===== config.mk =====
export PLATFORM = asap7
export DESIGN_NAME = warp_scheduler
export DESIGN_NICKNAME = d
export VERILOG_FILES = /design/src/rtl/warp_scheduler.sv
export SDC_FILE = /design/constraint.sdc
export NUM_CORES = 1
export LEC_CHECK = 0
export BUFFER_PORTS_ARGS = -buffer_cell BUFx2_ASAP7_75t_R
export CAP_MARGIN = 20
export CORE_ASPECT_RATIO = 0.7
export CORE_UTILIZATION = 60
export CORNER = WC
export CTS_CLUSTER_SIZE = 24
export DETAILED_ROUTE_END_ITERATION = 8
export PLACE_DENSITY = 0.83
export SLEW_MARGIN = 20
export SYNTH_ARGS = -nofsm -noshare
export SYNTH_HDL_FRONTEND = slang
export SYNTH_SLANG_ARGS = --single-unit

===== constraint.sdc =====
# times in ps, capacitances in fF
create_clock -name clk -period 745 [get_ports clk]
set_input_delay 111.75 -clock clk [delete_from_list [all_inputs] [get_ports clk]]
set_output_delay 111.75 -clock clk [all_outputs]
set_load 3 [all_outputs]

===== src/rtl/warp_scheduler.sv =====
// warp_scheduler: per-warp pipeline sequencer for one core.
// Holds one PC per warp, issues one warp at a time through
// FETCH..UPDATE and round-robins to the next live warp.
// Optional feature macro: WARP_SCHED_PERF_EN (adds perf_issued/perf_stall counters).

package warp_scheduler_pkg;
    typedef enum logic [2:0] {
        WARP_IDLE    = 3'd0,
        WARP_FETCH   = 3'd1,
        WARP_DECODE  = 3'd2,
        WARP_REQUEST = 3'd3,
        WARP_WAIT    = 3'd4,
        WARP_EXECUTE = 3'd5,
        WARP_UPDATE  = 3'd6,
        WARP_DONE    = 3'd7
    } warp_state_t;

    typedef enum logic [1:0] {
        SCHED_IDLE   = 2'd0,
        SCHED_RUN    = 2'd1,
        SCHED_FINISH = 2'd2
    } sched_state_t;
endpackage

// Handshake notes: start is a single-cycle request accepted only while the
// scheduler is IDLE or FINISH (ignored in RUN). fetch_req stays high while the
// issued warp is in FETCH; fetch_valid completes that fetch on the cycle it is
// seen high. lsu_busy holds the issued warp in WAIT for as long as it is high.
module warp_scheduler
    import warp_scheduler_pkg::*;
#(
    parameter int NUM_WARPS = 4,
    parameter int PC_WIDTH  = 8,
    localparam int NW_W = $clog2(NUM_WARPS + 1),
    localparam int CW_W = (NUM_WARPS > 1) ? $clog2(NUM_WARPS) : 1
) (
    input  logic                 clk,
    input  logic                 reset,
    input  logic                 start,
    input  logic [PC_WIDTH-1:0]  start_pc,
    input  logic [NW_W-1:0]      num_warps,
    output logic                 fetch_req,
    output logic [PC_WIDTH-1:0]  fetch_pc,
    input  logic                 fetch_valid,
    input  logic                 decoded_halt,
    input  logic                 decoded_branch,
    input  logic [PC_WIDTH-1:0]  branch_target,
    input  logic                 lsu_busy,
    output logic [NUM_WARPS-1:0] warp_enable,
    output warp_state_t          warp_state,
    output logic [CW_W-1:0]      cur_warp,
    output logic                 done,
`ifdef WARP_SCHED_PERF_EN
    output logic [31:0]          perf_issued,
    output logic [31:0]          perf_stall,
`endif
    output sched_state_t         dbg_sched_state
);

    sched_state_t        sched_q, sched_d;
    warp_state_t         st_q [NUM_WARPS];
    warp_state_t         st_d [NUM_WARPS];
    logic [PC_WIDTH-1:0] pc_q [NUM_WARPS];
    logic [PC_WIDTH-1:0] pc_d [NUM_WARPS];
    logic [CW_W-1:0]     cur_q, cur_d;
    logic [NW_W-1:0]     num_clamped;
    logic                start_accept;
    logic                found;
    logic [CW_W-1:0]     idx;

    assign num_clamped  = (num_warps > NW_W'(NUM_WARPS)) ? NW_W'(NUM_WARPS) : num_warps;
    assign start_accept = start && (sched_q != SCHED_RUN);

    // State registers: scheduler FSM, per-warp states, PCs and issue pointer.
    always_ff @(posedge clk) begin
        if (reset) begin
            sched_q <= SCHED_IDLE;
            cur_q   <= '0;
            for (int i = 0; i < NUM_WARPS; i++) begin
                st_q[i] <= WARP_IDLE;
                pc_q[i] <= '0;
            end
        end else begin
            sched_q <= sched_d;
            cur_q   <= cur_d;
            for (int i = 0; i < NUM_WARPS; i++) begin
                st_q[i] <= st_d[i];
                pc_q[i] <= pc_d[i];
            end
        end
    end

    // Next-state: launch, issued-warp pipeline step, PC update and round-robin pick.
    always_comb begin
        sched_d = sched_q;
        cur_d   = cur_q;
        found   = 1'b0;
        idx     = '0;
        for (int i = 0; i < NUM_WARPS; i++) begin
            st_d[i] = st_q[i];
            pc_d[i] = pc_q[i];
        end

        case (sched_q)
            SCHED_IDLE, SCHED_FINISH: begin
                if (start) begin
                    cur_d = '0;
                    for (int i = 0; i < NUM_WARPS; i++) begin
                        if (NW_W'(i) < num_clamped) begin
                            st_d[i] = WARP_FETCH;
                            pc_d[i] = start_pc;
                        end else begin
                            st_d[i] = WARP_DONE;
                        end
                    end
                    sched_d = (num_clamped == '0) ? SCHED_FINISH : SCHED_RUN;
                end
            end
            SCHED_RUN: begin
                case (st_q[cur_q])
                    WARP_FETCH:   if (fetch_valid) st_d[cur_q] = WARP_DECODE;
                    WARP_DECODE:  st_d[cur_q] = WARP_REQUEST;
                    WARP_REQUEST: st_d[cur_q] = WARP_WAIT;
                    WARP_WAIT:    if (!lsu_busy) st_d[cur_q] = WARP_EXECUTE;
                    WARP_EXECUTE: st_d[cur_q] = WARP_UPDATE;
                    WARP_UPDATE: begin
                        // Halt wins over branch and leaves the PC untouched.
                        if (decoded_halt) begin
                            st_d[cur_q] = WARP_DONE;
                        end else begin
                            st_d[cur_q] = WARP_FETCH;
                            pc_d[cur_q] = decoded_branch ? branch_target
                                                         : pc_q[cur_q] + PC_WIDTH'(1);
                        end
                        // Offset NUM_WARPS lands back on cur_q, so a sole live warp re-issues.
                        for (int k = 1; k <= NUM_WARPS; k++) begin
                            idx = CW_W'((int'(cur_q) + k) % NUM_WARPS);
                            if (!found && (st_d[idx] != WARP_DONE)) begin
                                found = 1'b1;
                                cur_d = idx;
                            end
                        end
                        if (!found) sched_d = SCHED_FINISH;
                    end
                    default: ;
                endcase
            end
            default: sched_d = SCHED_IDLE;
        endcase
    end

    // Outputs are decoded from registers only; reset additionally drops fetch_req at once.
    always_comb begin
        fetch_req   = (sched_q == SCHED_RUN) && (st_q[cur_q] == WARP_FETCH) && !reset;
        fetch_pc    = pc_q[cur_q];
        warp_state  = st_q[cur_q];
        cur_warp    = cur_q;
        done        = (sched_q == SCHED_FINISH);
        warp_enable = (sched_q == SCHED_RUN) ? (NUM_WARPS'(1) << cur_q) : '0;
    end

    assign dbg_sched_state = sched_q;

`ifdef WARP_SCHED_PERF_EN
    logic [31:0] perf_issued_q, perf_stall_q;
    logic        stall_now;

    assign stall_now = (sched_q == SCHED_RUN) &&
                       (((st_q[cur_q] == WARP_FETCH) && !fetch_valid) ||
                        ((st_q[cur_q] == WARP_WAIT)  && lsu_busy));

    // Saturating issue/stall counters, cleared on reset and on an accepted launch.
    always_ff @(posedge clk) begin
        if (reset || start_accept) begin
            perf_issued_q <= '0;
            perf_stall_q  <= '0;
        end else begin
            if ((sched_q == SCHED_RUN) && (st_q[cur_q] == WARP_UPDATE) && (perf_issued_q != '1))
                perf_issued_q <= perf_issued_q + 32'd1;
            if (stall_now && (perf_stall_q != '1))
                perf_stall_q <= perf_stall_q + 32'd1;
        end
    end

    assign perf_issued = perf_issued_q;
    assign perf_stall  = perf_stall_q;
`else
    logic unused_start_accept;
    assign unused_start_accept = start_accept;
`endif

endmodule


==> results of run 1 <==
-- stage by stage --
stage	hold slack, ps	setup slack (ps)	cells
floorplan	81.4	202	452
global placement	85.7	146	519
detailed placement	85.0	129	519
CTS	51.9	89.2	527
global route	50.4	76.8	527
finish	52.4	84.7	527
-- cells in the mapped netlist (all sizes together) --
master / number
NAND2: 43
XNOR2: 3
OAI22: 3
NOR3: 3
AOI211: 27
AOI221: 5
AOI21: 7
AND4: 3
AOI22: 2
OR3: 14
MAJ: 2
OR5: 1
INV: 33
NAND3: 1
AND3: 12
NOR2: 13
AO221: 15
DFFHQN: 50
AO32: 6
AO21: 22
BUF: 45
AND2: 48
OR4: 4
AO22: 3
AO222: 3
XOR2: 1
OA21: 10
OA222: 1
OR2: 6
OA211: 35
AO211: 18
AND5: 4
OA31: 4
OAI21: 5
-- kinds of logic (layout without fill, tap and decap cells) --
group / after synthesis / in the layout
simple gates: 152 / 152
buf+inv: 78 / 93
flops: 50 / 50
compound gates: 166 / 166
fa+ha+maj: 2 / 2
xor+xnor: 4 / 4
-- metal layers --
metal  global-route usage, %  share of wire, %
M7                         0                 0
M6                         0                 0
M5                      2.20               2.4
M4                      3.65                16
M3                      22.0                45
M2                      29.5                37
-- area by class of cell --
cell class / count / area share (%)
timing repair buffer: 52 / 6.08
sequential: 50 / 23.4
clock buffer: 7 / 2.22
multi-input combinational: 324 / 62.4
clock inverter: 1 / 0.514
inverter: 33 / 2.57
tap: 60 / 2.81
-- power by group --
part / internal (W) / leakage, nW / switching (W)
Combinational: 0.0000367 / 550 / 0.0000442
Sequential: 0.0000746 / 137 / 0.0000100
Clock: 0.0000314 / 29.9 / 0.0000228
-- worst paths after layout --
check,startpoint,to,slack (ps)
hold reg to reg,pc_q[0][5]$_SDFFE_PP0P_,pc_q[0][5]$_SDFFE_PP0P_,85
setup reg to reg,flip-flop,pc_q[2][3]$_SDFFE_PP0P_,111
hold / removal,reset,dbg_sched_state[0]$_SDFFE_PP0P_,52
setup / recovery,flip-flop,fetch_req,85
-- sequential cells by signal (all words and copies together), names as in the netlist, named ones only --
| signal | cells |
|---|---|
| cur_warp | 2 |
| st_q | 12 |
| pc_q | 32 |
| dbg_sched_state | 2 |
==> impl_results.md, run 1 <==
* Syn nets at 478
* Initial drt markers at 104
* Maximum root-to-sink buffer count at 2
* Post-Syn Area at 59.2 um2
* Initial Util at 61.8%
* Tmin final at 660 ps
* Bufs and invs on worst path at 2
* Slowest stage delay, CP at 148 ps
* Fin util at 65.1%
* # setup viols final at 0
* Root Driver: BUFx4
* Worst Reg-to-Reg Cells at 7
* # DRC at 0
* Area delta synth->final at 5.42%
* Layout fillers at 463
* Residual overflow from global routing at 0
* Share of layout cells above drive strength 1 at 42.6%
* Htree depth at 2
* Top delay family on crit path: flip-flops
* Synth top area share at 24.6%
* WL final at 1400 um
* Placement row count at 30
* Compound-Gate Fraction of Synth Area at 40.5%
* Largest net degree at the start of global routing at 31
* Biggest area consumer among synthesized cells: DFFHQNx1
* Wl on M2 at 517 um
* Max cap viols at 0
* Hold path cells at 2
* Routed vias/inst at 8.87
* Drt first pass iters at 4
* Slew margin rel. at 22.5%
* Setup tns final at 0 ps
* # IOs at 47
* WP data arrival at 549 ps
* DR WL M4 at 226 um
* Worst Hold Class: primary input to flip-flop
* CP Data Required Time at 633 ps
* Most common cell after layout, fill and taps aside: BUFx2
* Reg clk slew, reported paths at 46 ps
* Yosys Warn Count at 1
* Largest family of logic cells by synthesized area: compound AO/OA/AOI/OAI gates
* Crit path max-delay cell type: DFFHQNx1
* CTS tree: done
* Core ar. at 95.8 um2
* XOR/XNOR Fraction of Synth Area at 1.13%
* Final Power at 0.000220 W
* Mapped Cells at 452
* Critical path peak fanout at 10
* Clock Latency Late Sink at 88 ps
* Wire length of the first global-routing pass at 2190 um
* Synth top area cells: DFFHQNx1, AOI211x1, AO211x2, OA211x2, AND2x2
* Fin. max-slew vios at 0
* RSZ-0062 raised after global routing: false
* Fmax at 1510 MHz
* Peak supply drop at 1130 uV
* Most frequent cells in the layout: BUFx2, DFFHQNx1, AND2x2
* Die H at 10.3 um
* Post-synthesis simple-gate area fraction at 23.7%
* CP Capture Type: output pin
* Number of port buffers at 46
* Fraction of the mapped netlist area in adder cells at 0.444%
* WS Path Type: flip-flop to output pin
* Setup bufs post-CTS at 0
* Element type at the critical path start: flip-flop
* Area post-placement at 60.7 um2
* DP HPWL at 1060 um
* Final period util at 88.6%
* Total track usage at 11.8%
* Final net count at 492
* Status: finished, final reports clean
* PostCTS Resize Cnt at 0
* Netlist cell types at 45
* Routed WL per cell at 2.66 um
* Die width at 13.9 um
* Final ANT Viol Nets at 0
* Crit path cell chain: BUFx2, AO211x2, AND2x2, AND4x1, AND2x2, BUFx2
* ANT cells at 0
* Multi-input gate area at 38.9 um2
* Pleak at 717 nW
* CTS Buf Count at 5
* Final GP Congestion at 0.613
* Pwr Density at 3530 mW/mm2
* Full die area at 143 um2
* Clk sinks at 50
* Fin area at 62.4 um2
* Critical path depth in cells at 6
* Final hold vios at 0
* Avg Inst Size Synth at 0.131 um2
* Vias at 4673
* DR WL M3 at 625 um
* Hold buffer count at cts at 0
* Final Skew at 7.29 ps
* Slew @ Worst Pin at 248 ps
* Register area at 14.6 um2
* Flops & latches, synth at 50
* Number of global-route vias before repair at 4243
* Seq/Total Area, Yosys at 24.6%
No activity file was read; power rests on OpenSTA's default activity.
==> inputs of run 2 (changes only) <==
CORE_UTILIZATION = 54   (was 60)
PLACE_DENSITY = 0.79   (was 0.83)
clock period = 600 ps   (was 745 ps; I/O delays follow)
==> run 2 against run 1 <==
- global-route usage shrank 1.0 points
- register-to-register slack worse by 79 ps
- sequential power rose by 24%
- worst hold slack improved by 8.4 ps
- die area increased by 9.2%
- critical endpoint is now warp_enable[1]
==> impl_results.md, run 2 (same netlist as run 1, synthesis figures left out) <==
* Status: finished, final reports clean
* Final net count at 503 (+2.2%)
* CP Data Required Time at 510 ps (-123 ps)
* Core ar. at 108 um2 (+13%)
* M2 GRT Util at 29.0% (-0.47 points)
* Crit path to: warp_enable[1]
* Initial Util at 54.9% (-6.9 points)
* Residual overflow from global routing at 0 (unchanged)
* Global routing's busiest layer: M2
* Slew margin rel. at 35.6% (+13 points)
* Wl on M2 at 576 um (+11%)
* Max cap viols at 0 (unchanged)
* Die width at 14.5 um (+4.6%)
* Wire length of the first global-routing pass at 2120 um (-3.2%)
* Drt first pass iters at 4 (unchanged)
* WL final at 1400 um (unchanged)
* Most common cell after layout, fill and taps aside: BUFx2
* DP HPWL at 1090 um (+3.1%)
* Largest net degree at the start of global routing at 33 (+6.5%)
* Pwr Density at 4210 mW/mm2 (+19%)
* CTS tree: done
* DR WL M4 at 222 um (-1.8%)
* M3 Resource Use GR at 18.2% (-3.7 points)
* Capturing point of the worst reg2reg path: pc_q[2][1]$_SDFFE_PP0P_
* Final ANT Viol Nets at 0 (unchanged)
* Final hold vios at 0 (unchanged)
* Placement row count at 32 (+6.7%)
* Element type at the critical path start: flip-flop
* Worst Reg-to-Reg Cells at 9 (+2)
* Routed vias/inst at 8.59 (-3.2%)
* Most frequent cells in the layout: BUFx2, DFFHQNx1, AND2x2
* Pleak at 736 nW (+2.7%)
* Critical path peak fanout at 12 (+2)
* Full die area at 156 um2 (+9.2%)
* Worst Hold Launch: reset
* Peak supply drop at 1360 uV (+21%)
* Maximum root-to-sink buffer count at 2 (unchanged)
* Initial drt markers at 166 (+60%)
* Final GP Congestion at 0.630 (+2.8%)
* CTS Buf Count at 5 (unchanged)
* RSZ-0062 raised after global routing: false
* Regs by FF count: pc_q: 32 flops, st_q: 12 flops
* Largest Register: pc_q
* Fin area at 63.1 um2 (+1.2%)
* # DRC at 0 (unchanged)
* WP data arrival at 490 ps (-59 ps)
* Setup tns final at 0 ps (unchanged)
* M4 global-route usage at 3.48% (-0.17 points)
* Die H at 10.8 um (+4.4%)
* Hold path cells at 3 (+1)
* Worst Hold Class: primary input to flip-flop
* Fin. max-slew vios at 0 (unchanged)
* Number of port buffers at 46 (unchanged)
* Fmax at 1720 MHz
* # IOs at 47 (unchanged)
* Critical Path Start: cur_warp[0]$_SDFFE_PP0P_
* Tmin final at 580 ps
* ANT cells at 0 (unchanged)
* Htree depth at 2 (unchanged)
* Hold buffer count at cts at 0 (unchanged)
* Share of layout cells above drive strength 1 at 43.9% (+1.3 points)
* Max FFs per register at 32 (unchanged)
* Area delta synth->final at 6.70%
* Root Driver: BUFx4
* DR WL M3 at 578 um (-7.5%)
* Number of global-route vias before repair at 4001 (-5.7%)
* WS Path Type: flip-flop to output pin
* Clk sinks at 50 (unchanged)
* Reg clk slew, reported paths at 43 ps (-3 ps)
* Final period util at 96.6%
* Slew @ Worst Pin at 206 ps (-41.9 ps)
* R2R setup slack at 32 ps (-79 ps)
* Vias at 4654 (-0.41%)
* Clock Latency Late Sink at 86 ps (-2 ps)
* CP Capture Type: output pin
* Area post-placement at 61.7 um2 (+1.7%)
* Total track usage at 10.8% (-1.0 points)
* # setup viols final at 0 (unchanged)
* Routed WL per cell at 2.59 um (-2.8%)
* Final Skew at 7.20 ps (-0.0937 ps)
-- run 2: cell types whose count changed in the layout (fill, tap and decap cells not counted) --
cell          delta
BUFx24           -1
BUFx3            +5
BUFx6f           +3
CKINVDCx5p33     -1
BUFx2            +3
BUFx10           +1
INVx5            +1
-- run 2: layout make-up --
class / count / area [um2]
clock buffers: 7 / 1.15
clock inverters: 1 / 0.102
fillers: 582 / 44.7
inverters: 33 / 1.60
multi-input cells: 324 / 38.9
flip-flops and latches: 50 / 14.6
well taps: 64 / 1.87
repair buffers: 63 / 4.88
-- run 2: critical path, cell delays in order (launching register included) --
cell and delay [ps]:
DFFHQNx1 146, INVx2 57, AND2x2 58, NAND2x1 43
INVx1 49, BUFx2 50
-- run 2: routing by layer --
metal	share of wire (%)	vias up
M4	16	29
M2	41	2480
M5	1.9	0
M3	41	438
M1	-	1707
M6	0	0
M7	0	-
-- run 2: power by group --
part | leakage (nW) | total [W] | internal (W) | switching (W)
sequential | 137 | 0.000105 | 0.0000926 | 0.0000120
clock | 24.2 | 0.0000575 | 0.0000313 | 0.0000262
combinational | 576 | 0.000104 | 0.0000471 | 0.0000559
-- run 2: what timing repair did --
item / in CTS / in global routing
resized for setup: 1 / 0
setup buffers: 1 / 0
endpoints found under the setup margin: 5 / 0
-- run 2: worst min-delay path by stage --
stage                                   end  slack, ps
floorplan           pc_q[0][2]$_SDFFE_PP0P_         81
global placement    pc_q[0][2]$_SDFFE_PP0P_         85
detailed placement  pc_q[0][2]$_SDFFE_PP0P_         84
CTS                 st_q[2][1]$_SDFFE_PP0P_         58
global route        st_q[2][1]$_SDFFE_PP0P_         59
finish              st_q[2][1]$_SDFFE_PP0P_         61
-- run 2: stage by stage --
stage,setup slack (ps),instances,hold WS [ps],power [W],utilization (%)
after detailed placement,1.88,533,83.8,0.000210,57.3
final,20.1,542,60.8,0.000266,58.6
after floorplan,56.7,452,81.4,0.000196,-
after global routing,1.52,542,59.5,0.000273,58.6
after CTS,18.5,542,57.9,0.000265,58.6
after global placement,12.2,530,85.0,0.000208,57.0
